## config.mk

```make
export PLATFORM = asap7
export DESIGN_NAME = find_global_bkt_lvl
export DESIGN_NICKNAME = d
export VERILOG_FILES = /design/src/rtl/find_global_bkt_lvl.sv
export SDC_FILE = /design/constraint.sdc
export NUM_CORES = 1
export LEC_CHECK = 0
export ABC_AREA = 1
export BUFFER_PORTS_ARGS = -buffer_cell BUFx4_ASAP7_75t_R
export CAP_MARGIN = 20
export CORE_AREA = 1 1 21.5 15.6
export CORNER = TC
export CTS_BUF_LIST = BUFx16f_ASAP7_75t_R
export CTS_CLUSTER_DIAMETER = 30
export CTS_CLUSTER_SIZE = 40
export DETAILED_ROUTE_END_ITERATION = 6
export DIE_AREA = 0 0 22.5 16.6
export GPL_ROUTABILITY_DRIVEN = 1
export PLACE_DENSITY_LB_ADDON = 0.3
export SETUP_SLACK_MARGIN = 2.0
export SYNTH_ARGS = -nofsm -noshare
export SYNTH_HDL_FRONTEND = slang
export SYNTH_SLANG_ARGS = --single-unit
```

## constraint.sdc

```tcl
# times in ps, capacitances in fF
create_clock -name clk -period 335 [get_ports clk]
set_input_delay 16.75 -clock clk [delete_from_list [all_inputs] [get_ports clk]]
set_output_delay 16.75 -clock clk [all_outputs]
set_load 2 [all_outputs]
```

## src/rtl/find_global_bkt_lvl.sv

```systemverilog
`default_nettype none
// ============================================================================
// Module      : find_global_bkt_lvl
// Description : After a local conflict, walks the learned clause, tracks the
//               highest and second-highest assignment level of its literals
//               and maps the second-highest level to its decision bin. That
//               (level, bin) pair is the global backtrack target.
// Options     : FIND_BKT_STATS_EN adds a search counter and a last-search
//               cycle count (find_cnt_o, last_cycles_o).
// Revision    : 1.0 - initial release
// ============================================================================
module find_global_bkt_lvl #(
    parameter int WIDTH_VAR     = 12,
    parameter int WIDTH_LVL     = 16,
    parameter int WIDTH_BIN_ID  = 10,
    parameter int MAX_LITS      = 16,
    parameter int WIDTH_LIT_CNT = 5
) (
    input  logic                     clk,
    input  logic                     rst,
    input  logic                     start_find_i,
    output logic                     done_find_o,
    input  logic [WIDTH_LIT_CNT-1:0] lit_cnt_i,
    output logic [WIDTH_LIT_CNT-1:0] lit_idx_o,
    input  logic [WIDTH_VAR-1:0]     lit_var_i,
    output logic                     vs_rd_en_o,
    output logic [WIDTH_VAR-1:0]     vs_addr_o,
    input  logic [WIDTH_LVL-1:0]     vs_lvl_i,
    output logic                     lb_rd_en_o,
    output logic [WIDTH_LVL-1:0]     lb_addr_o,
    input  logic [WIDTH_BIN_ID-1:0]  lb_bin_i,
    output logic [WIDTH_LVL-1:0]     bkt_lvl_o,
    output logic [WIDTH_BIN_ID-1:0]  bkt_bin_o,
    output logic                     busy_o,
    output logic                     error_o
`ifdef FIND_BKT_STATS_EN
    ,
    output logic [31:0]              find_cnt_o,
    output logic [15:0]              last_cycles_o
`endif
);

    typedef enum logic [2:0] {
        S_IDLE    = 3'd0,
        S_SCAN    = 3'd1,
        S_DRAIN   = 3'd2,
        S_LOOKUP  = 3'd3,
        S_LK_WAIT = 3'd4,
        S_DONE    = 3'd5
    } state_t;

    state_t                   state_q, state_d;
    logic [WIDTH_LIT_CNT-1:0] cnt_q, cnt_d;
    logic [WIDTH_LIT_CNT-1:0] idx_q, idx_d;
    logic                     var_vld_q, var_vld_d;   // lit_var_i holds a valid id
    logic                     lvl_vld_q, lvl_vld_d;   // vs_lvl_i holds a valid level
    logic [WIDTH_LVL-1:0]     hi_q, hi_d;
    logic [WIDTH_LVL-1:0]     lo_q, lo_d;
    logic [WIDTH_LVL-1:0]     bkt_lvl_q, bkt_lvl_d;
    logic [WIDTH_BIN_ID-1:0]  bkt_bin_q, bkt_bin_d;
    logic                     err_q, err_d;
    logic                     done_q, done_d;

    logic                     w_start_ok;
    logic                     w_cnt_legal;

    // A start is only accepted when fully idle (done cycle of an error search counts as busy)
    assign w_start_ok  = start_find_i && (state_q == S_IDLE) && !done_q;
    assign w_cnt_legal = (lit_cnt_i != '0) && (lit_cnt_i <= WIDTH_LIT_CNT'(MAX_LITS));

    // Next-state, level tracking and result capture
    always_comb begin
        state_d   = state_q;
        cnt_d     = cnt_q;
        idx_d     = idx_q;
        hi_d      = hi_q;
        lo_d      = lo_q;
        bkt_lvl_d = bkt_lvl_q;
        bkt_bin_d = bkt_bin_q;
        err_d     = err_q;
        done_d    = 1'b0;
        var_vld_d = (state_q == S_SCAN);
        lvl_vld_d = var_vld_q;

        // Fold each returned level; equal-to-hi falls through to the lo test, giving lo = hi on ties
        if (lvl_vld_q) begin
            if (vs_lvl_i > hi_q) begin
                lo_d = hi_q;
                hi_d = vs_lvl_i;
            end else if (vs_lvl_i > lo_q) begin
                lo_d = vs_lvl_i;
            end
        end

        case (state_q)
            S_IDLE: begin
                if (w_start_ok) begin
                    hi_d      = '0;
                    lo_d      = '0;
                    bkt_lvl_d = '0;
                    bkt_bin_d = '0;
                    if (w_cnt_legal) begin
                        err_d   = 1'b0;
                        cnt_d   = lit_cnt_i;
                        idx_d   = '0;
                        state_d = S_SCAN;
                    end else begin
                        err_d   = 1'b1;
                        state_d = S_DONE;
                    end
                end
            end
            S_SCAN: begin
                if (idx_q == cnt_q - 1'b1) begin
                    state_d = S_DRAIN;
                end else begin
                    idx_d = idx_q + 1'b1;
                end
            end
            S_DRAIN: begin
                // Leave once the final level is on vs_lvl_i (no var id still in flight)
                if (!var_vld_q) begin
                    state_d = S_LOOKUP;
                end
            end
            S_LOOKUP: begin
                state_d = S_LK_WAIT;
            end
            S_LK_WAIT: begin
                bkt_lvl_d = lo_q;
                bkt_bin_d = (lo_q == '0) ? '0 : lb_bin_i;
                done_d    = 1'b1;
                state_d   = S_DONE;
            end
            S_DONE: begin
                // Error searches pulse done one cycle after entering DONE
                done_d  = err_q;
                state_d = S_IDLE;
            end
            default: begin
                state_d = S_IDLE;
            end
        endcase
    end

    // State and datapath registers
    always_ff @(posedge clk or posedge rst) begin
        if (rst) begin
            state_q   <= S_IDLE;
            cnt_q     <= '0;
            idx_q     <= '0;
            var_vld_q <= 1'b0;
            lvl_vld_q <= 1'b0;
            hi_q      <= '0;
            lo_q      <= '0;
            bkt_lvl_q <= '0;
            bkt_bin_q <= '0;
            err_q     <= 1'b0;
            done_q    <= 1'b0;
        end else begin
            state_q   <= state_d;
            cnt_q     <= cnt_d;
            idx_q     <= idx_d;
            var_vld_q <= var_vld_d;
            lvl_vld_q <= lvl_vld_d;
            hi_q      <= hi_d;
            lo_q      <= lo_d;
            bkt_lvl_q <= bkt_lvl_d;
            bkt_bin_q <= bkt_bin_d;
            err_q     <= err_d;
            done_q    <= done_d;
        end
    end

    assign lit_idx_o   = idx_q;
    assign vs_rd_en_o  = var_vld_q;
    assign vs_addr_o   = lit_var_i;
    assign lb_rd_en_o  = (state_q == S_LOOKUP);
    assign lb_addr_o   = lb_rd_en_o ? lo_q : '0;
    assign bkt_lvl_o   = bkt_lvl_q;
    assign bkt_bin_o   = bkt_bin_q;
    assign error_o     = err_q;
    assign done_find_o = done_q;
    assign busy_o      = (state_q != S_IDLE) || done_q;

`ifdef FIND_BKT_STATS_EN
    logic [31:0] find_cnt_q, find_cnt_d;
    logic [15:0] cyc_q, cyc_d;
    logic [15:0] last_q, last_d;

    // Cycle counter runs from the accepted start; both counters saturate
    always_comb begin
        find_cnt_d = find_cnt_q;
        cyc_d      = cyc_q;
        last_d     = last_q;
        if (w_start_ok) begin
            cyc_d = 16'd1;
        end else if (busy_o && (cyc_q != 16'hFFFF)) begin
            cyc_d = cyc_q + 16'd1;
        end
        if (done_q) begin
            last_d = cyc_q;
            if (find_cnt_q != 32'hFFFF_FFFF) begin
                find_cnt_d = find_cnt_q + 32'd1;
            end
        end
    end

    // Statistics registers
    always_ff @(posedge clk or posedge rst) begin
        if (rst) begin
            find_cnt_q <= '0;
            cyc_q      <= '0;
            last_q     <= '0;
        end else begin
            find_cnt_q <= find_cnt_d;
            cyc_q      <= cyc_d;
            last_q     <= last_d;
        end
    end

    assign find_cnt_o    = find_cnt_q;
    assign last_cycles_o = last_q;
`endif

endmodule
`default_nettype wire

```

==> reports/results.tsv, run 1 <==
metric	value	unit
startpoint type of the worst setup path	flop	
synthesized area	83.9	µm²
multi-input combinational cell area	45.3	µm²
sum of negative setup slack	0	ps
worst hold path type	input port to async pin	
number of buffers on the longest clock path	2	
Setup violations, final	0	
mean instance size in the synthesized netlist	0.130	µm²
maximum number of pins on one net before global-route repair	28	
Core Footprint	293	µm²
static power due to leakage	73.4	nW
maximum level of the CTS H-tree	3	
clock transition at the registers of the reported paths	12	ps
Filler Cell Count	1461	
final wirelength	1790	µm
residual overflow from global routing	0	
global-route usage over all layers	0.0586	
unique cell type count in the Yosys netlist	32	
later-pin clock latency in the skew report	48	ps
Non-Filler Cell Area, Final	102	µm²
flip-flop and latch count after synthesis	75	
logic gate share of total power	0.627	
CTS buffer count	9	
worst-case setup slack after placement	1.65	ps
initial drt markers	127	
PwrDens	21500	nW/µm²
vertical die dimension	16.6	µm
TritonCTS clock tree	built	
Layout Cells excl Fill	916	
hpwl dp	1440	µm
count of boundary I/O pins	110	
global-route wire length before repair	2770	µm
die area	374	µm²
total of buffers placed on input and output ports	85	
type of the worst setup path	flop to flop	
number of failing hold endpoints at the final stage	0	
sequential element share of the synthesized area	0.339	
average routed wire per standard cell	1.96	µm
Starting Density	0.286	
fraction of the cycle the final worst path needs	0.958	
final layout net count	853	
Final Skew	4.15	ps
max-slew violation count	0	
library cell contributing the largest single delay on the critical path	DFFASRHQNx1_ASAP7_75t_R	
Cell Int Power	1.25	mW
share of the synthesized area in the top cell type	0.339	
Min Clock Period, post-route	321	ps
run status	finished, final reports clean	
P&R area growth vs syn	21.3	%
antenna cells	0	
fraction of power spent switching nets	0.431	
CP Cell Sequence	BUFx3 -> XNOR2x2 -> OAI21x1 -> AOI21x1 -> OAI21x1 -> INVx1 -> NAND2x2 -> NAND3x1 -> NAND2x1 -> AOI21x1	
Least-Margin Pin Slew	130	ps
die boundary width	22.5	µm
share of cells above drive strength 1	0.307	
via density per instance	6.41	
Critical Path Sink Type	flop	
part of the power in registers	0.237	
required time at the worst-slack endpoint	362	ps
arrival time of data at the critical path endpoint	348	ps
worst rel slew slack	0.594	
Register Area	28.4	µm²
root buffer selected by CTS	BUFx16f_ASAP7_75t_R	
power dissipated by switching net loads	0.945	mW
Max Fanout on Critical Path	14	
maximum cell stage delay along the critical path	62	ps
Worst VDD drop	5.29	mV
setup repair after global routing missed its margin	yes	
FP Rows	53	
post-placement cell count	889	
reported max-cap violation count	0	
area of placed instances	97.6	µm²
Post-synth top flop	DFFASRHQNx1_ASAP7_75t_R	
total number of vias	5870	
1st-pass router iterations	2	
Mapped Cells	644	
count of warnings emitted by yosys	1	
top cells by area in the synthesized netlist	DFFASRHQNx1_ASAP7_75t_R (34%), AOI21x1_ASAP7_75t_R (9.2%), NAND2x1_ASAP7_75t_R (7.3%)	
area leader, netlist	DFFASRHQNx1_ASAP7_75t_R	
core utilization of the finished layout	0.347	
count of unresolved DRC violations after routing	0	
final setup slack of the worst path	14.2	ps
maximum clock rate	3.12	GHz
Clk pwr share	0.136	
number of sinks handled by clock tree synthesis	75	
Antenna Violating Nets Remaining	0	
number of global-route vias before repair	5121	
share of synthesized flip-flops with an asynchronous set or reset	1.00	
Final Wtd Congestion	0.539	
[routing by layer]
| layer | wire length (µm) | vias up | GRT usage |
|---|---|---|---|
| M1 | - | 2277 | - |
| M2 | 879 | 3244 | 0.164 |
| M3 | 696 | 282 | 0.0904 |
| M4 | 167 | 49 | 0.0208 |
| M5 | 41 | 18 | 0.0142 |
| M6 | 5 | 0 | 0.00252 |
| M7 | 0 | - | 0 |
[critical path, delay by kind of cell (launching register included)]
kind / cells / cell delay (ps)
DFF: 1 / 62
AOI/OAI and AO/OA: 4 / 59
and+or+nand+nor: 3 / 84
buffers and inverters: 2 / 56
xor gates and xnor gates: 1 / 32
[synthesized netlist by cell type, types with 17 or more instances]
cell	n
OAI21x1_ASAP7_75t_R	36
AOI21x1_ASAP7_75t_R	66
NOR2x1_ASAP7_75t_R	51
NAND2x1_ASAP7_75t_R	70
DFFASRHQNx1_ASAP7_75t_R	75
INVx1_ASAP7_75t_R	97
AO21x1_ASAP7_75t_R	24
BUFx2_ASAP7_75t_R	38
OA21x2_ASAP7_75t_R	20
XNOR2x2_ASAP7_75t_R	17
XOR2x2_ASAP7_75t_R	25
[cells in the final DEF, fill, tap and decap left out]
master	netlist	layout
MAJx2_ASAP7_75t_R	4	4
AO21x1_ASAP7_75t_R	24	23
INVx2_ASAP7_75t_R	3	9
AO32x1_ASAP7_75t_R	10	10
BUFx16f_ASAP7_75t_R	0	9
AOI21x1_ASAP7_75t_R	66	66
NAND3x1_ASAP7_75t_R	16	16
OAI21x1_ASAP7_75t_R	36	36
AND2x4_ASAP7_75t_R	1	1
NAND2x1_ASAP7_75t_R	70	69
AND3x1_ASAP7_75t_R	9	9
NOR2x2_ASAP7_75t_R	2	2
AO21x2_ASAP7_75t_R	0	1
OA21x2_ASAP7_75t_R	20	20
BUFx6f_ASAP7_75t_R	7	7
OR3x1_ASAP7_75t_R	7	7
BUFx4_ASAP7_75t_R	0	85
BUFx2_ASAP7_75t_R	38	11
INVx1_ASAP7_75t_R	97	96
OR4x1_ASAP7_75t_R	7	7
NOR3x1_ASAP7_75t_R	1	1
OA211x2_ASAP7_75t_R	2	2
AOI211x1_ASAP7_75t_R	1	1
XNOR2x1_ASAP7_75t_R	3	3
AO22x1_ASAP7_75t_R	16	16
BUFx3_ASAP7_75t_R	15	41
AND2x2_ASAP7_75t_R	6	6
NAND2x2_ASAP7_75t_R	7	8
XOR2x2_ASAP7_75t_R	25	25
TIEHIx1_ASAP7_75t_R	1	75
NAND3x2_ASAP7_75t_R	1	1
NOR2x1_ASAP7_75t_R	51	51
XNOR2x2_ASAP7_75t_R	17	17
DFFASRHQNx1_ASAP7_75t_R	75	75
[power groups by stage]
stage	clock network [mW]	registers [mW]	logic, mW
2_1_floorplan	0	0.510	1.13
3_3_place_gp	0	0.528	1.37
3_5_place_dp	0	0.530	1.37
4_1_cts	0.303	0.525	1.38
5_1_grt	0.311	0.529	1.45
6_report	0.298	0.519	1.37
[logic make-up (layout without fill, tap and decap cells)]
| family | after synthesis | in the layout | share of synthesized area |
|---|---|---|---|
| simple gates | 178 | 178 | 0.211 |
| compound gates | 175 | 175 | 0.235 |
| buf+inv | 166 | 258 | 0.122 |
| flops | 75 | 75 | 0.339 |
| xor+xnor | 45 | 45 | 0.0865 |
| fa+ha+maj | 4 | 4 | 0.00626 |
| other cells | 1 | 75 | 0.000521 |
[cell type report]
cell class                      instances  area share
Multi-Input combinational cell        402       0.445
Sequential cell                        75       0.279
Timing Repair Buffer                  144       0.138
Inverter                              100      0.0436
Tie cell                               75      0.0322
Tap cell                              106      0.0304
Clock buffer                            9      0.0284
Clock inverter                          5     0.00287
[path summary, 6_finish.rpt]
path	from	endpoint	slack [ps]	depth (start not counted)
max	lo_q[15]	lo_q[10]	14	10
min	rst	lit_idx_o[2]	1	2
max reg2reg	lo_q[15]	lo_q[10]	14	10
min reg2reg	vs_rd_en_o	lvl_vld_q	56	1
max in group asynchronous	rst	bkt_lvl_o[11]	232	3
min in group clk	vs_lvl_i[13]	hi_q[13]	6	3
[flip-flops by register name (all words and copies together), names as in the netlist]
register and cells:
error_o 1, done_find_o 1, cnt_q 5, lo_q 16
bkt_bin_o 10, hi_q 16, vs_rd_en_o 1, lvl_vld_q 1
bkt_lvl_o 16, state_q 3, lit_idx_o 5
[timing repair]
| action | in CTS | in global routing |
|---|---|---|
| gates resized for setup | 0 | 1 |
| setup endpoints to repair | 0 | 24 |
| hold buffers | 11 | 0 |
| setup buffers | 0 | 2 |
| endpoints found under the hold margin | 11 | 0 |
[through the flow]
stage	total power [mW]	hold WS, ps
floorplan	1.64	23.9
finish	2.19	1.22
global placement	1.90	33.5
detailed placement	1.90	33.5
global route	2.29	3.63
CTS	2.20	2.30
(Power assumes the default switching activity.)
==> run 2: changes to the inputs <==
--- a/config.mk
+++ b/config.mk
@@ -8,13 +8,13 @@
 export ABC_AREA = 1
 export BUFFER_PORTS_ARGS = -buffer_cell BUFx4_ASAP7_75t_R
 export CAP_MARGIN = 20
-export CORE_AREA = 1 1 21.5 15.6
+export CORE_AREA = 1 1 15 22.2
 export CORNER = TC
 export CTS_BUF_LIST = BUFx16f_ASAP7_75t_R
 export CTS_CLUSTER_DIAMETER = 30
 export CTS_CLUSTER_SIZE = 40
 export DETAILED_ROUTE_END_ITERATION = 6
-export DIE_AREA = 0 0 22.5 16.6
+export DIE_AREA = 0 0 16 23.2
 export GPL_ROUTABILITY_DRIVEN = 1
 export PLACE_DENSITY_LB_ADDON = 0.3
 export SETUP_SLACK_MARGIN = 2.0
==> run 2 against run 1 <==
  * Clock power is 3% higher
  * Via count is 3.9% lower
  * Non-clock buffer count rose by 2
  * Maximum frequency grew 1.1%
  * Setup slack better by 3.4 ps
  * Worst hold slack gained 2.2 ps
  * Critical endpoint is now lo_q[9]
  * Register-to-register slack improved by 3 ps
==> reports/results.tsv, run 2 (synthesis results as in run 1) <==
metric	value	unit
run status	finished, final reports clean	
logic gate share of total power	0.619	
Final Skew	4.33	ps
number of sinks handled by clock tree synthesis	75	
later-pin clock latency in the skew report	49	ps
number of buffers on the longest clock path	2	
CP Buf/Inv Count	1	
highest-count cells in the layout ignoring fill and taps	INVx1_ASAP7_75t_R (97), BUFx4_ASAP7_75t_R (85), DFFASRHQNx1_ASAP7_75t_R (75), TIEHIx1_ASAP7_75t_R (75), NAND2x1_ASAP7_75t_R (69)	
arrival time of data at the critical path endpoint	346	ps
startpoint type of the worst setup path	flop	
worst hold path type	input port to async pin	
area of placed instances	98.6	µm²
type of the worst setup path	flop to flop	
average routed wire per standard cell	1.77	µm
Filler Cell Count	1533	
count of unresolved DRC violations after routing	0	
clock transition at the registers of the reported paths	11	ps
Cell Int Power	1.25	mW
CP delay by family, top	compound AO/OA/AOI/OAI gates	
die area	371	µm²
total number of vias	5642	
antenna cells	0	
power dissipated by switching net loads	0.947	mW
Post-Route Hold Slack	3.41	ps
Min Clock Period, post-route	317	ps
Critical Path Sink Type	flop	
FP Rows	78	
initial drt markers	78	
maximum cell stage delay along the critical path	80	ps
residual overflow from global routing	0	
Setup violations, final	0	
CTS buffer count	9	
Antenna Violating Nets Remaining	0	
max-slew violation count	0	
count of boundary I/O pins	110	
hpwl dp	1360	µm
library cell contributing the largest single delay on the critical path	DFFASRHQNx1_ASAP7_75t_R	
global-route wire length before repair	2750	µm
final layout net count	855	
maximum number of pins on one net before global-route repair	50	
CP Cell Sequence	XNOR2x2 -> NOR2x1 -> AOI21x1 -> OAI21x1 -> NAND2x1 -> AOI21x1 -> BUFx4f -> AOI21x1 -> NAND2x1 -> AOI21x1	
total of buffers placed on input and output ports	85	
PwrDens	21200	nW/µm²
root buffer selected by CTS	BUFx16f_ASAP7_75t_R	
Max Fanout on Critical Path	16	
worst rel slew slack	0.545	
static power due to leakage	74.0	nW
Non-Filler Cell Area, Final	104	µm²
sum of negative setup slack	0	ps
via density per instance	5.82	
most common cell type on the critical path	AOI21x1_ASAP7_75t_R	
1st-pass router iterations	4	
Core Footprint	293	µm²
die boundary width	16	µm
Least-Margin Pin Slew	146	ps
most common cell after layout, fill and taps aside	INVx1_ASAP7_75t_R	
maximum level of the CTS H-tree	3	
core utilization of the finished layout	0.353	
Worst VDD drop	4.86	mV
final wirelength	1720	µm
vertical die dimension	23.2	µm
setup repair after global routing missed its margin	no	
Final Wtd Congestion	0.538	
Starting Density	0.286	
share of cells above drive strength 1	0.308	
global-route usage over all layers	0.0583	
reported max-cap violation count	0	
fraction of the cycle the final worst path needs	0.948	
fraction of power spent switching nets	0.431	
TritonCTS clock tree	built	
part of the power in registers	0.240	
number of failing hold endpoints at the final stage	0	
P&R area growth vs syn	23.4	%
post-layout total power	2.20	mW
number of global-route vias before repair	5412	
required time at the worst-slack endpoint	363	ps
Clk pwr share	0.140	
maximum clock rate	3.15	GHz
run 2: cell count changes in the layout (fill, tap and decap cells not counted), sizes merged:
cell | previous run | this run
BUF | 153 | 155
INV | 105 | 107
run 2: repair_timing:
item | 4_1_cts | 5_1_grt
hold buffers | 11 | 0
gates resized for setup | 0 | 1
setup buffers | 0 | 7
endpoints found under the hold margin | 11 | 0
setup endpoints to repair | 0 | 16
run 2: layer usage:
metal  global-route usage  up-vias  wire, µm
M1                      -     2285         -
M2                  0.115     3104       643
M3                  0.130      183       919
M4                 0.0197       70       101
M5                 0.0186        0        53
M6                      0        0         0
M7                      0        -         0
run 2: worst register-to-register path, stage by stage, from the launching register on:
cell                     delay (ps)
DFFASRHQNx1_ASAP7_75t_R          80
XNOR2x2_ASAP7_75t_R              39
NOR2x1_ASAP7_75t_R               15
AOI21x1_ASAP7_75t_R              22
OAI21x1_ASAP7_75t_R              16
NAND2x1_ASAP7_75t_R              14
AOI21x1_ASAP7_75t_R              18
BUFx4f_ASAP7_75t_R               39
AOI21x1_ASAP7_75t_R              28
NAND2x1_ASAP7_75t_R              13
AOI21x1_ASAP7_75t_R              13
run 2: metrics by stage:
stage	cells	worst slack, ps
after global placement	936	7.16
after floorplan	718	2.36
after CTS	963	6.38
after detailed placement	936	7.92
final	970	17.6
after global routing	970	3.52
run 2: power by group through the flow:
stage                     Clock, mW  Sequential (mW)  Combinational (mW)
after floorplan                   0            0.510                1.13
after global placement            0            0.534                1.34
after detailed placement          0            0.535                1.35
after CTS                     0.314            0.531                1.35
after global routing          0.324            0.538                1.44
final                         0.308            0.528                1.36
run 2: cell type report:
type / instances / area (µm²) / area share
multi-input cells: 402 / 45.3 / 0.437
well taps: 156 / 4.55 / 0.0439
flip-flops and latches: 75 / 28.4 / 0.275
tie cells: 75 / 3.28 / 0.0317
clock buffers: 9 / 2.89 / 0.0279
clock inverters: 7 / 0.452 / 0.00437
inverters: 100 / 4.43 / 0.0428
repair buffers: 146 / 14.2 / 0.137
run 2: path summary, 6_finish.rpt:
| check | start | end | slack [ps] | cells after the start |
|---|---|---|---|---|
| worst max-delay path | hi_q[6] | lo_q[9] | 18 | 10 |
| min in group clk | vs_lvl_i[8] | hi_q[8] | 6 | 3 |
| worst min register to register | vs_rd_en_o | lvl_vld_q | 54 | 1 |
| worst max register to register | hi_q[6] | lo_q[9] | 18 | 10 |
| worst min-delay path | rst | state_q[2] | 3 | 2 |
| max in group asynchronous | rst | lo_q[10] | 232 | 3 |
==> run 3: changes to the inputs <==
--- a/config.mk
+++ b/config.mk
@@ -16,7 +16,7 @@
 export DETAILED_ROUTE_END_ITERATION = 6
 export DIE_AREA = 0 0 16 23.2
 export GPL_ROUTABILITY_DRIVEN = 1
-export PLACE_DENSITY_LB_ADDON = 0.3
+export PLACE_DENSITY = 0.45
 export SETUP_SLACK_MARGIN = 2.0
 export SYNTH_ARGS = -nofsm -noshare
 export SYNTH_HDL_FRONTEND = slang
==> constraint.sdc (replaced) <==
# times in ps, capacitances in fF
create_clock -name clk -period 362 [get_ports clk]
set_input_delay 18.1 -clock clk [delete_from_list [all_inputs] [get_ports clk]]
set_output_delay 18.1 -clock clk [all_outputs]
set_load 2 [all_outputs]
==> run 3 against run 2 <==
  * Flip-flop and latch count is the same
  * Critical path depth shrank 2
  * Worst hold slack gained 2.9 ps
  * Clock-buffer cell count is the same
  * Utilization shrank 0.67 points
  * Die area is the same
  * Total power shrank 9.3%
  * Non-clock buffer count shrank 18
  * Maximum frequency shrank 5.6%
  * Via count grew 0.78%
  * Global-route usage grew 0.56 points
  * Sequential share of layout area grew 0.53 points
  * Critical path type unchanged
==> reports/results.tsv, run 3 (synthesis results as in run 1) <==
metric	value	unit
post-layout total power	1.99	mW
Post-Route Hold Slack	6.34	ps
highest-count cells in the layout ignoring fill and taps	INVx1_ASAP7_75t_R (99), BUFx4_ASAP7_75t_R (85), DFFASRHQNx1_ASAP7_75t_R (75), TIEHIx1_ASAP7_75t_R (75), NAND2x1_ASAP7_75t_R (70)	
total number of vias	5686	
startpoint type of the worst setup path	flop	
CTS buffer count	9	
1st-pass router iterations	4	
required time at the worst-slack endpoint	388	ps
maximum level of the CTS H-tree	3	
die area	371	µm²
P&R area growth vs syn	21.0	%
root buffer selected by CTS	BUFx16f_ASAP7_75t_R	
CP Buf/Inv Count	2	
Final Wtd Congestion	0.552	
average routed wire per standard cell	1.98	µm
reported max-cap violation count	0	
number of sinks handled by clock tree synthesis	75	
vertical die dimension	23.2	µm
antenna cells	0	
hpwl dp	1490	µm
fraction of the cycle the final worst path needs	0.929	
total of buffers placed on input and output ports	85	
clock transition at the registers of the reported paths	11	ps
Setup violations, final	0	
count of unresolved DRC violations after routing	0	
max-slew violation count	0	
initial drt markers	79	
maximum cell stage delay along the critical path	73	ps
later-pin clock latency in the skew report	49	ps
maximum number of pins on one net before global-route repair	33	
most common cell after layout, fill and taps aside	INVx1_ASAP7_75t_R	
final wirelength	1880	µm
Min Clock Period, post-route	336	ps
residual overflow from global routing	0	
arrival time of data at the critical path endpoint	362	ps
number of global-route vias before repair	5620	
Final Skew	3.66	ps
most common cell type on the critical path	NAND2x1_ASAP7_75t_R	
number of failing hold endpoints at the final stage	0	
PwrDens	19600	nW/µm²
static power due to leakage	71.0	nW
worst rel slew slack	0.491	
FP Rows	78	
Starting Density	0.286	
CP Cell Sequence	NAND2x1 -> OR4x1 -> INVx2 -> AND2x2 -> INVx1 -> NAND2x1 -> NAND2x1 -> OAI21x1	
global-route usage over all layers	0.0640	
Filler Cell Count	1449	
Least-Margin Pin Slew	163	ps
TritonCTS clock tree	built	
Worst VDD drop	3.74	mV
sum of negative setup slack	0	ps
library cell contributing the largest single delay on the critical path	DFFASRHQNx1_ASAP7_75t_R	
Max Fanout on Critical Path	9	
count of boundary I/O pins	110	
run status	finished, final reports clean	
setup repair after global routing missed its margin	no	
CP delay by family, top	simple AND/OR/NAND/NOR gates	
worst hold path type	input port to flop	
Critical Path Sink Type	flop	
die boundary width	16	µm
share of cells above drive strength 1	0.288	
via density per instance	5.98	
maximum clock rate	2.97	GHz
final layout net count	837	
Antenna Violating Nets Remaining	0	
type of the worst setup path	flop to flop	
number of buffers on the longest clock path	2	
global-route wire length before repair	2960	µm
Core Footprint	293	µm²
-- run 3: changes by cell type in the layout (fill, tap and decap cells not counted) --
cell / change
NAND2x2_ASAP7_75t_R: -1
BUFx4f_ASAP7_75t_R: -1
BUFx10_ASAP7_75t_R: -1
BUFx6f_ASAP7_75t_R: -1
INVx3_ASAP7_75t_R: +1
INVx5_ASAP7_75t_R: -1
INVx2_ASAP7_75t_R: -3
INVx1_ASAP7_75t_R: +2
BUFx2_ASAP7_75t_R: +1
BUFx3_ASAP7_75t_R: -16
NAND2x1_ASAP7_75t_R: +1
-- run 3: stage by stage --
stage | utilization | instances | setup WS, ps | area [µm²]
2_1_floorplan | - | 718 | 25.4 | 87.1
3_3_place_gp | 0.332 | 924 | 31.0 | 97.5
3_5_place_dp | 0.332 | 924 | 28.1 | 97.5
4_1_cts | 0.346 | 951 | 26.3 | 102
5_1_grt | 0.346 | 951 | 13.5 | 102
6_report | 0.346 | 951 | 25.6 | 102
-- run 3: area by class of cell --
cell class	count	area, µm²	area share
clock buffer	9	2.89	0.0284
tie	75	3.28	0.0323
sequential	75	28.4	0.280
tap	156	4.55	0.0448
inverter	100	4.43	0.0436
timing repair buffer	128	12.4	0.122
multi-input combinational	402	45.2	0.445
clock inverter	6	0.335	0.00330
-- run 3: what timing repair did --
action                                 CTS  global route
endpoints found under the hold margin   31             0
setup endpoints to repair                0             0
setup buffers                            0             0
hold buffers                            12             0
resized for setup                        0             0
-- run 3: final timing paths --
path / startpoint / to / slack (ps) / cells after the start
worst max-delay path: state_q[1] / lit_idx_o[1] / 26 / 8
worst min register to register: vs_rd_en_o / lvl_vld_q / 54 / 1
worst min-delay path: vs_lvl_i[13] / hi_q[13] / 6 / 3
worst max register to register: state_q[1] / lit_idx_o[1] / 26 / 8
min in group asynchronous: rst / cnt_q[2] / 14 / 3
max in group asynchronous: rst / bkt_bin_o[7] / 254 / 4
-- run 3: power by group --
part | total, mW | leakage, nW | internal, mW | switching, mW
registers | 0.499 | 12.5 | 0.397 | 0.102
clock network | 0.281 | 4.89 | 0.174 | 0.107
logic | 1.21 | 53.6 | 0.543 | 0.668
-- run 3: worst register-to-register path, stage by stage (launching register included) --
cell and delay, ps:
DFFASRHQNx1_ASAP7_75t_R 73, NAND2x1_ASAP7_75t_R 36, OR4x1_ASAP7_75t_R 54, INVx2_ASAP7_75t_R 13, AND2x2_ASAP7_75t_R 24, INVx1_ASAP7_75t_R 23
NAND2x1_ASAP7_75t_R 57, NAND2x1_ASAP7_75t_R 23, OAI21x1_ASAP7_75t_R 11
-- run 3: layer usage --
layer  vias to the layer above  wire (µm)  global-route usage
M6                           0          0            0.000166
M2                        3123        697               0.131
M5                           2         71              0.0279
M7                           -          0                   0
M1                        2246          -                   -
M4                          71        115              0.0142
M3                         244        996               0.138
